==> src/rtl/ncl_rx_pkg.sv <==
// Shared definitions for the NCL count receiver: dual-rail digit codes and the default word width.
package ncl_rx_pkg;

    localparam int DEFAULT_WIDTH = 32;

    // Dual-rail digit encoding, packed as {rail_t, rail_f}
    typedef enum logic [1:0] {
        CODE_NULL    = 2'b00,
        CODE_DATA0   = 2'b01,
        CODE_DATA1   = 2'b10,
        CODE_ILLEGAL = 2'b11
    } digit_code_e;

    function automatic digit_code_e decode_digit(input logic rail_t, input logic rail_f);
        return digit_code_e'({rail_t, rail_f});
    endfunction

endpackage

==> src/rtl/ncl_digit_rx.sv <==
// One dual-rail digit receiver: rail synchronizers, capture register, completion ack
// and a two-cycle illegal-code detector.
module ncl_digit_rx
    import ncl_rx_pkg::*;
#(
    parameter int SYNC_STAGES = 2
)
(
    input  logic clk,
    input  logic rst_n,
    input  logic rail_t,
    input  logic rail_f,
    input  logic clear,
    output logic ack,
    output logic captured,
    output logic value,
    output logic illegal
);

    logic [SYNC_STAGES-1:0] sync_t_q, sync_t_d;
    logic [SYNC_STAGES-1:0] sync_f_q, sync_f_d;
    logic                   ack_q, ack_d;
    logic                   cap_q, cap_d;
    logic                   val_q, val_d;
    logic                   illegal_seen_q, illegal_seen_d;

    digit_code_e code;
    logic        is_data;
    logic        is_null;
    logic        is_illegal;

    // Decisions are made only on the last synchronizer stage of each rail
    assign code       = decode_digit(sync_t_q[SYNC_STAGES-1], sync_f_q[SYNC_STAGES-1]);
    assign is_data    = (code == CODE_DATA0) || (code == CODE_DATA1);
    assign is_null    = (code == CODE_NULL);
    assign is_illegal = (code == CODE_ILLEGAL);

    // Shift each asynchronous rail into its synchronizer chain
    always_comb begin
        sync_t_d = {sync_t_q[SYNC_STAGES-2:0], rail_t};
        sync_f_d = {sync_f_q[SYNC_STAGES-2:0], rail_f};
    end

    // Capture DATA only into an empty, un-acked slot; drop ack once NULL returns; a word
    // transfer empties the slot but leaves the ack alone
    always_comb begin
        ack_d          = ack_q;
        cap_d          = cap_q;
        val_d          = val_q;
        illegal_seen_d = is_illegal;
        if (clear) begin
            cap_d = 1'b0;
        end
        if (is_data && !ack_q && !cap_q) begin
            cap_d = 1'b1;
            ack_d = 1'b1;
            val_d = (code == CODE_DATA1);
        end else if (is_null && ack_q) begin
            ack_d = 1'b0;
        end
    end

    // State register for synchronizers, handshake and capture
    always_ff @(posedge clk or negedge rst_n) begin
        if (!rst_n) begin
            sync_t_q       <= '0;
            sync_f_q       <= '0;
            ack_q          <= 1'b0;
            cap_q          <= 1'b0;
            val_q          <= 1'b0;
            illegal_seen_q <= 1'b0;
        end else begin
            sync_t_q       <= sync_t_d;
            sync_f_q       <= sync_f_d;
            ack_q          <= ack_d;
            cap_q          <= cap_d;
            val_q          <= val_d;
            illegal_seen_q <= illegal_seen_d;
        end
    end

    assign ack      = ack_q;
    assign captured = cap_q;
    assign value    = val_q;
    assign illegal  = is_illegal && illegal_seen_q;

endmodule

==> src/rtl/ncl_count_receiver32.sv <==
// NCL dual-rail count receiver: WIDTH sum digits plus a carry digit are captured
// independently and presented as one single-rail word with sequence and rail checks.
module ncl_count_receiver32
    import ncl_rx_pkg::*;
#(
    parameter int WIDTH       = DEFAULT_WIDTH,
    parameter int SYNC_STAGES = 2
)
(
    input  logic             clk,
    input  logic             init_n,
    input  logic [WIDTH-1:0] sum_t,
    input  logic [WIDTH-1:0] sum_f,
    input  logic             carry_t,
    input  logic             carry_f,
    output logic [WIDTH-1:0] sum_comp,
    output logic             carry_comp,
    output logic             word_valid,
    input  logic             word_ready,
    output logic [WIDTH-1:0] count,
    output logic             wrap,
    output logic             rail_err,
    output logic             seq_err
);

    logic [SYNC_STAGES-1:0] rst_sync_q, rst_sync_d;
    logic                   rst_int_n;

    logic [WIDTH:0] rails_t;
    logic [WIDTH:0] rails_f;
    logic [WIDTH:0] ack_all;
    logic [WIDTH:0] cap_all;
    logic [WIDTH:0] val_all;
    logic [WIDTH:0] illegal_all;
    logic           transfer;

    logic [WIDTH-1:0] prev_q, prev_d;
    logic             prev_valid_q, prev_valid_d;
    logic             seq_err_q, seq_err_d;
    logic             rail_err_q, rail_err_d;
    logic [WIDTH-1:0] next_count;
    logic             next_wrap;

    // Reset asserts immediately but is released only after SYNC_STAGES clean clock edges
    always_comb begin
        rst_sync_d = {rst_sync_q[SYNC_STAGES-2:0], 1'b1};
    end

    // Reset release synchronizer
    always_ff @(posedge clk or negedge init_n) begin
        if (!init_n) begin
            rst_sync_q <= '0;
        end else begin
            rst_sync_q <= rst_sync_d;
        end
    end

    assign rst_int_n = rst_sync_q[SYNC_STAGES-1];

    // Carry digit sits above the sum digits
    assign rails_t = {carry_t, sum_t};
    assign rails_f = {carry_f, sum_f};

    genvar i;
    for (i = 0; i <= WIDTH; i++) begin : g_digit
        ncl_digit_rx #(
            .SYNC_STAGES(SYNC_STAGES)
        ) u_digit (
            .clk     (clk),
            .rst_n   (rst_int_n),
            .rail_t  (rails_t[i]),
            .rail_f  (rails_f[i]),
            .clear   (transfer),
            .ack     (ack_all[i]),
            .captured(cap_all[i]),
            .value   (val_all[i]),
            .illegal (illegal_all[i])
        );
    end

    assign word_valid = &cap_all;
    assign transfer   = word_valid && word_ready;
    assign sum_comp   = ack_all[WIDTH-1:0];
    assign carry_comp = ack_all[WIDTH];
    assign count      = val_all[WIDTH-1:0];
    assign wrap       = val_all[WIDTH];

    // Value the next word must carry if the producer counts correctly
    assign next_count = prev_q + WIDTH'(1);
    assign next_wrap  = &prev_q;

    // Sticky error flags and previous-word tracking, updated on each word transfer
    always_comb begin
        prev_d       = prev_q;
        prev_valid_d = prev_valid_q;
        seq_err_d    = seq_err_q;
        rail_err_d   = rail_err_q;
        if (|illegal_all) begin
            rail_err_d = 1'b1;
        end
        if (transfer) begin
            prev_d       = count;
            prev_valid_d = 1'b1;
            if (prev_valid_q && ({wrap, count} != {next_wrap, next_count})) begin
                seq_err_d = 1'b1;
            end
        end
    end

    // Word-level state register
    always_ff @(posedge clk or negedge rst_int_n) begin
        if (!rst_int_n) begin
            prev_q       <= '0;
            prev_valid_q <= 1'b0;
            seq_err_q    <= 1'b0;
            rail_err_q   <= 1'b0;
        end else begin
            prev_q       <= prev_d;
            prev_valid_q <= prev_valid_d;
            seq_err_q    <= seq_err_d;
            rail_err_q   <= rail_err_d;
        end
    end

    assign rail_err = rail_err_q;
    assign seq_err  = seq_err_q;

endmodule

==> config.mk <==
export PLATFORM = ihp-sg13g2
export DESIGN_NAME = ncl_count_receiver32
export DESIGN_NICKNAME = d
export VERILOG_FILES = /design/src/rtl/ncl_rx_pkg.sv /design/src/rtl/ncl_digit_rx.sv /design/src/rtl/ncl_count_receiver32.sv
export SDC_FILE = /design/constraint.sdc
export NUM_CORES = 1
export LEC_CHECK = 0
export BUFFER_PORTS_ARGS = -buffer_cell sg13g2_buf_1
export CORE_MARGIN = 17
export CORE_UTILIZATION = 57
export DETAILED_ROUTE_END_ITERATION = 12
export PLACE_DENSITY = 0.84
export SKIP_CTS_REPAIR_TIMING = 1
export SLEW_MARGIN = 20
export SYNTH_ARGS = -nofsm -noshare
export SYNTH_HDL_FRONTEND = slang
export SYNTH_SLANG_ARGS = --single-unit
==> constraint.sdc <==
create_clock -name clk -period 7.29 [get_ports clk]
set_input_delay 0.3645 -clock clk [delete_from_list [all_inputs] [get_ports clk]]
set_output_delay 0.3645 -clock clk [all_outputs]
set_load 0.05 [all_outputs]
==> impl_metrics.env, run 1 <==
export IMPL_overflow=0
export IMPL_netlist_instances=1137
export IMPL_grt_max_degree=9
export IMPL_pwr_share_clk_pct=29.2
export IMPL_hold_class="in -> reg"
export IMPL_cp_end_kind="register"
export IMPL_routed_wl_mm=37.2
export IMPL_grt_pass1_vias=8441
export IMPL_synth_area_leaders="dfrbpq_1 66%, nor2_1 6.8%, a21oi_1 3.0%, xor2_1 2.6%, buf_1 2.3%"
export IMPL_initial_core_util_pct=58.9
export IMPL_power_leakage_nw=988
export IMPL_pin_count=138
export IMPL_synth_nets=1206
export IMPL_antenna_cells=0
export IMPL_p_per_area_mw_per_mm2=183
export IMPL_power_net_switching_mw=1.01
export IMPL_dieArea_mm2=0.0540
export IMPL_seq_area_frac_synth_pct=65.7
export IMPL_grt_first_pass_wirelength_mm=58.5
export IMPL_switching_share_pct=21.9
export IMPL_tap_cells=0
export IMPL_yosysWarnings=1
export IMPL_cp_max_fo=8
export IMPL_fin_nets=1366
export IMPL_wl_metal4_mm=1.55
export IMPL_start_kind="register"
export IMPL_criticalPathCategory="reg -> reg"
export IMPL_routedWlPerCell_um=28.7
export IMPL_final_min_clock_period_ns=2.23
export IMPL_worstMarginPinSlew_ns=0.393
export IMPL_fin_tns_setup_ns=0
export IMPL_drv_fanout=0
export IMPL_avgSynthCellArea_um2=19.7
export IMPL_row_count=51
export IMPL_whs_path_depth=1
export IMPL_hold_viol_final=0
export IMPL_gp_congestion=0.530
export IMPL_drc=0
export IMPL_ys_ff_latch=301
export IMPL_wl_metal2_mm=19.7
export IMPL_vias_per_cell=6.38
export IMPL_synthesis_area_mm2=0.0224
export IMPL_mostFrequentLayoutCells="301 x dfrbpq_1, 211 x nor2_1, 199 x buf_1, 73 x a21oi_1, 73 x inv_1"
export IMPL_cts_tree="built"
export IMPL_pre_cts_ws_ns=5.05
export IMPL_cts_buffers=47
export IMPL_postRouteAntennaNets=0
export IMPL_cp_required_ns=7.47
export IMPL_metal3_length_mm=15.9
export IMPL_holdWs_ns=0.140
export IMPL_first_iter_violations=464
export IMPL_yosys_cell_types_count=34
export IMPL_dieHeight_um=232
export IMPL_final_common_cell="dfrbpq_1"
export IMPL_setup_violations=0
export IMPL_ir_drop_uv=3110
export IMPL_r2r_cells=8
export IMPL_clock_latency_ns=0.30
export IMPL_rsz0062_at_grt="no"
export IMPL_grt_use_total_pct=9.10
export IMPL_drv_slew=0
export IMPL_dr_pass1_iters=4
export IMPL_maxSlewHeadroom_pct=84.3
export IMPL_synth_area_leader_cell="dfrbpq_1"
export IMPL_cts_root_buf="buf_8"
export IMPL_period_share_pct=30.6
export IMPL_internal_power_mw=3.60
export IMPL_finClkSkew_ns=0.00829
export IMPL_drive_gt1_share_pct=4.16
export IMPL_areaGrowthSynthToFinish_pct=12.2
export IMPL_maxCapViolCount=0
export IMPL_cp_arrival_ns=2.41
export IMPL_io_buffers=137
export IMPL_power_frac_comb_pct=13.6
export IMPL_core_mm2=0.0381
export IMPL_ys_flop_type="dfrbpq_1"
export IMPL_route_vias_total=8281
export IMPL_fmax_mhz=448
export IMPL_die_x_um=232
export IMPL_status="complete, no violations"
export IMPL_seq_power_share_pct=57.2
export IMPL_cts_buffer_depth=3
export IMPL_clk_pin_slew_worst_paths_ns=0.02
export IMPL_layout_setup_ws_ns=5.06
export IMPL_htreeDepth=3
export IMPL_clock_sinks=301
export IMPL_fill_cells=1693
export IMPL_antenna_found_initial=0
export IMPL_synth_top_area_share_pct=65.7
export IMPL_hpwl_mm=28.9
-- power groups by stage --
stage	Sequential [mW]	Clock (mW)	Combinational, mW
after global routing	2.66	1.42	0.685
after floorplan	2.64	0	0.510
after global placement	2.64	0	0.607
final	2.63	1.35	0.626
after detailed placement	2.65	0	0.626
after CTS	2.63	1.36	0.631
-- registers in the layout, summed over array words and instances (netlist names) --
name	count
g_digit.u_digit.sync_f_q	66
g_digit.u_digit.sync_t_q	66
g_digit.u_digit.ack	33
g_digit.u_digit.captured	33
g_digit.u_digit.illegal_seen_q	33
g_digit.u_digit.value	33
prev_q	32
rst_sync_q	2
prev_valid_q	1
rail_err	1
seq_err	1
-- through the flow --
stage	power [mW]	instance area (um^2)	std cells	utilization, %
detailed placement	3.27	23100	1248	60.7
global placement	3.25	23100	1248	60.7
floorplan	3.15	22400	1137	-
CTS	4.62	25200	1298	66.1
finish	4.60	25200	1298	66.1
global route	4.76	25200	1298	66.1
-- cell families after synthesis --
kind of cell,Yosys count,synth area share (%)
xor+xnor,57,3.69
simple gates,448,17.0
compound gates,141,6.14
other cells,1,0.0323
flops,301,65.7
mux,28,2.35
buf+inv,161,5.12
-- worst paths after layout --
| kind | slack (ns) | from | to |
|---|---|---|---|
| setup / recovery | 5.06 | g_digit[3].u_digit.captured$_DFFE_PN0P_ | prev_q[2]$_DFFE_PN0P_ |
| hold / removal | 0.14 | sum_t[7] | g_digit[7].u_digit.sync_t_q[0]$_DFF_PN0_ |
| setup reg to reg | 5.06 | g_digit[3].u_digit.captured$_DFFE_PN0P_ | prev_q[2]$_DFFE_PN0P_ |
| hold reg to reg | 0.19 | g_digit[23].u_digit.sync_f_q[0]$_DFF_PN0_ | g_digit[23].u_digit.sync_f_q[1]$_DFF_PN0_ |
| max in group asynchronous | 5.56 | rst_sync_q[1]$_DFF_PN0_ | g_digit[6].u_digit.value$_DFFE_PN0P_ |
| min in group asynchronous | 0.26 | init_n | rst_sync_q[0]$_DFF_PN0_ |
-- Yosys cell counts, drive strengths merged (3+ instances only) --
library cell / n
dfrbpq: 301
nor2: 211
buf: 88
a21oi: 74
inv: 73
nand2: 56
nand2b: 44
xor2: 40
a22oi: 39
and2: 35
nand4: 31
mux2: 27
o21ai: 23
xnor2: 17
nor3: 11
and4: 10
nand3b: 10
nor4: 10
nand3: 9
nor2b: 9
and3: 5
a221oi: 3
or2: 3
or3: 3
-- per-layer routing --
layer,share of wire [%],up-vias,GRT usage (%)
Metal5,0.030,-,0
Metal4,4.2,4,0.305
Metal3,43,233,13.8
Metal2,53,3752,23.3
Metal1,-,4292,-
-- critical path: stages, from the launching register on --
cell	delay, ns
dfrbpq_1	0.21
nand4_1	0.24
nor4_1	0.30
nand4_1	0.42
buf_1	0.21
buf_1	0.16
buf_1	0.21
buf_1	0.20
mux2_1	0.17
-- final cells by class --
cell class / instances / area (um^2) / area share, %
tie cells: 1 / 7.26 / 0.0288
repair buffers: 199 / 1440 / 5.73
clock buffers: 50 / 2050 / 8.14
inverters: 73 / 397 / 1.58
flip-flops and latches: 301 / 14700 / 58.5
multi-input cells: 674 / 6540 / 26.0
Power figures use the tool's default switching activity.
==> inputs of run 2 (changes only) <==
==> constraint.sdc (replaced) <==
create_clock -name clk -period 2.3 [get_ports clk]
set_input_delay 0.115 -clock clk [delete_from_list [all_inputs] [get_ports clk]]
set_output_delay 0.115 -clock clk [all_outputs]
set_load 0.05 [all_outputs]
==> impl_metrics.env, run 2 (synthesis results as in run 1) <==
export IMPL_status="complete, no violations"
export IMPL_pwr_share_clk_pct=29.2
export IMPL_whs_path_depth=0
export IMPL_drv_fanout=0
export IMPL_vias_per_cell=6.16
export IMPL_period_share_pct=77.3
export IMPL_fin_nets=1434
export IMPL_top_regs="g_digit.u_digit.sync_f_q x66, g_digit.u_digit.sync_t_q x66"
export IMPL_dr_pass1_iters=4
export IMPL_internal_power_mw=11.5
export IMPL_cp_required_ns=2.48
export IMPL_hold_end="g_digit[14].u_digit.sync_f_q[1]$_DFF_PN0_"
export IMPL_drive_gt1_share_pct=4.39
export IMPL_routed_wl_mm=38.3
export IMPL_final_util_pct=69.0
export IMPL_criticalPathCategory="reg -> reg"
export IMPL_cp_arrival_ns=1.96
export IMPL_clk_pin_slew_worst_paths_ns=0.03
export IMPL_clock_sinks=301
export IMPL_seq_power_share_pct=56.9
export IMPL_htreeDepth=3
export IMPL_first_iter_violations=536
export IMPL_place_inst=1249
export IMPL_dieHeight_um=232
export IMPL_route_vias_total=8408
export IMPL_finalNonFillerCells=1366
export IMPL_rsz0062_at_grt="no"
export IMPL_initial_core_util_pct=58.9
export IMPL_rrSetupSlack_ns=0.52
export IMPL_antenna_found_initial=0
export IMPL_grt_use_total_pct=9.15
export IMPL_core_mm2=0.0381
export IMPL_die_x_um=232
export IMPL_clock_latency_ns=0.31
export IMPL_min_delay_start="g_digit[14].u_digit.sync_f_q[0]$_DFF_PN0_"
export IMPL_power_leakage_nw=950
export IMPL_overflow=0
export IMPL_dieArea_mm2=0.0540
export IMPL_hold_viol_final=0
export IMPL_cts_tree="built"
export IMPL_worstMarginPinSlew_ns=0.410
export IMPL_cp_max_fo=7
export IMPL_fmax_mhz=563
export IMPL_switching_share_pct=21.9
export IMPL_final_common_cell="dfrbpq_1"
export IMPL_power_net_switching_mw=3.22
export IMPL_cts_buffer_depth=3
export IMPL_cp_end_kind="register"
export IMPL_maxSlewHeadroom_pct=83.6
export IMPL_cts_buffers=47
export IMPL_fill_cells=1600
export IMPL_hpwl_mm=28.8
export IMPL_maxCapViolCount=0
export IMPL_pin_count=138
export IMPL_io_buffers=137
export IMPL_drc=0
export IMPL_ir_drop_uv=9270
export IMPL_final_min_clock_period_ns=1.78
export IMPL_setup_violations=0
export IMPL_grt_first_pass_wirelength_mm=58.6
export IMPL_tap_cells=0
export IMPL_hold_class="reg -> reg"
export IMPL_r2r_end="seq_err$_DFFE_PN0P_"
export IMPL_grt_pass1_vias=8457
export IMPL_mostFrequentLayoutCells="300 x dfrbpq_1, 211 x nor2_1, 195 x buf_1, 73 x a21oi_1, 73 x inv_1"
export IMPL_grt_max_degree=9
export IMPL_start_kind="register"
export IMPL_row_count=51
export IMPL_postRouteAntennaNets=0
export IMPL_gp_congestion=0.540
export IMPL_reg2reg_from="prev_q[1]$_DFFE_PN0P_"
export IMPL_p_per_area_mw_per_mm2=558
export IMPL_r2r_cells=7
export IMPL_areaGrowthSynthToFinish_pct=17.2
export IMPL_finClkSkew_ns=0.0120
export IMPL_power_frac_comb_pct=14.0
export IMPL_routedWlPerCell_um=28.1
export IMPL_antenna_cells=0
export IMPL_drv_slew=0
export IMPL_cts_root_buf="buf_8"
## run 2: how the worst max path moves through the flow
stage	start	end
floorplan	rst_sync_q[1]$_DFF_PN0_	g_digit[0].u_digit.ack$_DFFE_PN0P_
CTS	prev_q[1]$_DFFE_PN0P_	seq_err$_DFFE_PN0P_
global route	prev_q[1]$_DFFE_PN0P_	seq_err$_DFFE_PN0P_
global placement	prev_q[0]$_DFFE_PN0P_	seq_err$_DFFE_PN0P_
finish	prev_q[1]$_DFFE_PN0P_	seq_err$_DFFE_PN0P_
detailed placement	prev_q[0]$_DFFE_PN0P_	seq_err$_DFFE_PN0P_
## run 2: area by class of cell
type | count | area [um^2] | area share, %
tie | 1 | 7.26 | 0.0276
multi-input combinational | 674 | 6540 | 24.9
inverter | 73 | 397 | 1.51
timing repair buffer | 267 | 2570 | 9.76
clock buffer | 50 | 2050 | 7.79
sequential | 301 | 14700 | 56.0
## run 2: critical path, cell delays in order (launching register included)
cell,delay [ns]
dfrbpq_1,0.25
and4_1,0.28
nand4_1,0.30
nor4_1,0.31
mux2_1,0.17
a21o_1,0.11
and4_1,0.17
a21oi_2,0.06
## run 2: metal layers
layer   up-vias  track usage [%]  routed length, um
Metal1     4413                -                  -
Metal2     3830             22.9              20700
Metal3      165             14.4              16600
Metal4        0            0.257               1070
Metal5        -                0                  0
## run 2: power groups by stage
stage          clock (mW)  combinational (mW)  sequential, mW
2_1_floorplan           0                1.62            8.30
3_3_place_gp            0                1.92            8.37
3_5_place_dp            0                1.97            8.40
4_1_cts              4.30                1.99            8.35
5_1_grt              4.49                2.25            8.43
6_report             4.28                2.05            8.35
## run 2: metrics by stage
step / hold slack, ns / setup WS (ns) / TNS, ns / power [mW] / cell area, um^2
finish: 0.187 / 0.523 / 0 / 14.7 / 26300
global route: 0.171 / 0.401 / 0 / 15.2 / 26300
CTS: -0.137 / 0.558 / 0 / 14.6 / 25200
detailed placement: 0.184 / 0.576 / 0 / 10.4 / 23200
global placement: 0.184 / 0.637 / 0 / 10.3 / 23200
floorplan: 0.147 / -0.619 / -185.05 / 9.92 / 22400
==> inputs of run 3 (changes only) <==
--- a/config.mk
+++ b/config.mk
@@ -7,9 +7,9 @@
 export LEC_CHECK = 0
 export BUFFER_PORTS_ARGS = -buffer_cell sg13g2_buf_1
 export CORE_MARGIN = 17
-export CORE_UTILIZATION = 57
+export CORE_UTILIZATION = 52
 export DETAILED_ROUTE_END_ITERATION = 12
-export PLACE_DENSITY = 0.84
+export PLACE_DENSITY = 0.81
 export SKIP_CTS_REPAIR_TIMING = 1
 export SLEW_MARGIN = 20
 export SYNTH_ARGS = -nofsm -noshare
==> constraint.sdc (replaced) <==
create_clock -name clk -period 1.5 [get_ports clk]
set_input_delay 0.075 -clock clk [delete_from_list [all_inputs] [get_ports clk]]
set_output_delay 0.075 -clock clk [all_outputs]
set_load 0.05 [all_outputs]
==> impl_metrics.env, run 3 (synthesis results as in run 1) <==
export IMPL_cts_tree="built"
export IMPL_drv_slew=0
export IMPL_hold_class="in -> reg"
export IMPL_worstMarginPinSlew_ns=0.286
export IMPL_final_common_cell="dfrbpq_1"
export IMPL_grt_use_metal2_pct=22.2
export IMPL_clock_sinks=301
export IMPL_status="complete, no violations"
export IMPL_maxCapViolCount=0
export IMPL_p_per_area_mw_per_mm2=836
export IMPL_hold_viol_final=0
export IMPL_cts_root_buf="buf_8"
export IMPL_total_power_mw=22.8
export IMPL_first_iter_violations=459
export IMPL_vias_per_cell=6.18
export IMPL_top_usage_layer="Metal2"
export IMPL_clk_pin_slew_worst_paths_ns=0.03
export IMPL_top_regs="g_digit.u_digit.sync_f_q x66, g_digit.u_digit.sync_t_q x66"
export IMPL_maxSlewHeadroom_pct=88.6
export IMPL_grt_use_total_pct=8.89
export IMPL_routedWlPerCell_um=28.8
export IMPL_final_util_pct=64.5
export IMPL_grt_max_degree=9
export IMPL_initial_core_util_pct=53.0
export IMPL_hpwl_mm=30.3
export IMPL_pin_count=138
export IMPL_internal_power_mw=17.7
export IMPL_regArea_mm2=0.0148
export IMPL_drc=0
export IMPL_power_leakage_nw=1160
export IMPL_fin_tns_setup_ns=0
export IMPL_grt_use_metal4_pct=0.149
export IMPL_start_kind="register"
export IMPL_overflow=0
export IMPL_rsz0062_at_grt="yes"
export IMPL_routed_wl_mm=41.3
export IMPL_pwr_share_clk_pct=28.9
export IMPL_grt_pass1_vias=8645
export IMPL_cp_end_kind="register"
export IMPL_drive_gt1_share_pct=8.63
export IMPL_switching_share_pct=22.3
export IMPL_tap_cells=0
export IMPL_dr_pass1_iters=4
export IMPL_power_frac_comb_pct=15.1
export IMPL_use_metal3_pct=14.1
export IMPL_dieHeight_um=242
export IMPL_antenna_cells=0
export IMPL_fmax_mhz=673
export IMPL_setup_violations=0
export IMPL_postRouteAntennaNets=0
export IMPL_cp_arrival_ns=1.68
export IMPL_row_count=54
export IMPL_dieArea_mm2=0.0584
export IMPL_period_share_pct=99.1
export IMPL_areaGrowthSynthToFinish_pct=21.6
export IMPL_cts_buffers=47
export IMPL_final_min_clock_period_ns=1.49
export IMPL_clock_latency_ns=0.31
export IMPL_power_net_switching_mw=5.09
export IMPL_ir_drop_uv=12000
export IMPL_drv_fanout=0
export IMPL_fin_nets=1505
export IMPL_die_x_um=242
export IMPL_grt_first_pass_wirelength_mm=60.7
export IMPL_antenna_found_initial=0
export IMPL_cp_max_fo=4
export IMPL_gp_congestion=0.538
export IMPL_seq_power_share_pct=56.0
export IMPL_finClkSkew_ns=0.00982
export IMPL_cts_buffer_depth=3
export IMPL_mostFrequentLayoutCells="278 x dfrbpq_1, 236 x buf_1, 210 x nor2_1, 72 x a21oi_1, 72 x inv_1"
export IMPL_io_buffers=137
export IMPL_criticalPathCategory="reg -> reg"
export IMPL_htreeDepth=3
export IMPL_core_mm2=0.0423
export IMPL_cp_required_ns=1.70
export IMPL_fill_cells=1908
export IMPL_multiInputGateArea_mm2=0.00661
export IMPL_route_vias_total=8886
==> run 3: changes by cell type in the layout (fill, tap and decap cells not counted), moves of 7 or more <==
cell and change:
buf_1 +41, buf_2 +11, buf_4 +7, buf_8 +8
dfrbpq_1 -22, dfrbpq_2 +22
==> run 3: per-stage QoR <==
stage	worst slack, ns	hold slack (ns)	std cells	area, um^2
global placement	-0.0245	0.158	1300	23700
floorplan	-1.42	0.107	1137	22400
finish	0.0132	0.161	1437	27300
CTS	-0.188	-0.176	1352	25700
detailed placement	-0.0663	0.159	1302	23700
global route	-0.0658	0.154	1437	27300
==> run 3: power by group through the flow <==
stage                     clock network [mW]  logic (mW)  registers (mW)
after CTS                               6.61        3.23            12.8
after floorplan                            0        2.48            12.7
after global routing                    6.90        3.75            12.9
after global placement                     0        3.11            12.8
final                                   6.59        3.46            12.8
after detailed placement                   0        3.20            12.8
==> run 3: final timing paths <==
| check | start | endpoint | slack (ns) | cells after the start |
|---|---|---|---|---|
| worst max-delay path | prev_q[0]$_DFFE_PN0P_ | seq_err$_DFFE_PN0P_ | 0.01 | 8 |
| worst min-delay path | word_ready | prev_q[16]$_DFFE_PN0P_ | 0.16 | 4 |
| worst max register to register | prev_q[0]$_DFFE_PN0P_ | seq_err$_DFFE_PN0P_ | 0.01 | 8 |
| worst min register to register | g_digit[13].u_digit.sync_f_q[0]$_DFF_PN0_ | g_digit[13].u_digit.sync_f_q[1]$_DFF_PN0_ | 0.19 | 0 |
| max in group asynchronous | rst_sync_q[1]$_DFF_PN0_ | g_digit[7].u_digit.sync_f_q[1]$_DFF_PN0_ | 0.47 | 4 |
| min in group asynchronous | init_n | rst_sync_q[1]$_DFF_PN0_ | 0.31 | 2 |
==> run 3: metal layers <==
layer | part of all wire, % | wire [um]
Metal2 | 53 | 22000
Metal3 | 43 | 17800
Metal4 | 3.6 | 1510
Metal5 | 0.022 | 9
==> run 3: cell type report <==
class                      count  share of cell area (%)
clock buffer                  50                    7.51
timing repair buffer         338                    12.6
multi-input combinational    674                    24.2
inverter                      73                    1.48
sequential                   301                    54.2
tie                            1                  0.0266
==> run 3: worst max-delay path: stages, from the launching register on <==
cell and delay [ns]:
dfrbpq_1 0.20, and4_1 0.20, nand4_1 0.18, buf_2 0.15, nor3_2 0.10, xnor2_1 0.11, and4_1 0.19, and4_1 0.18
a21oi_2 0.06
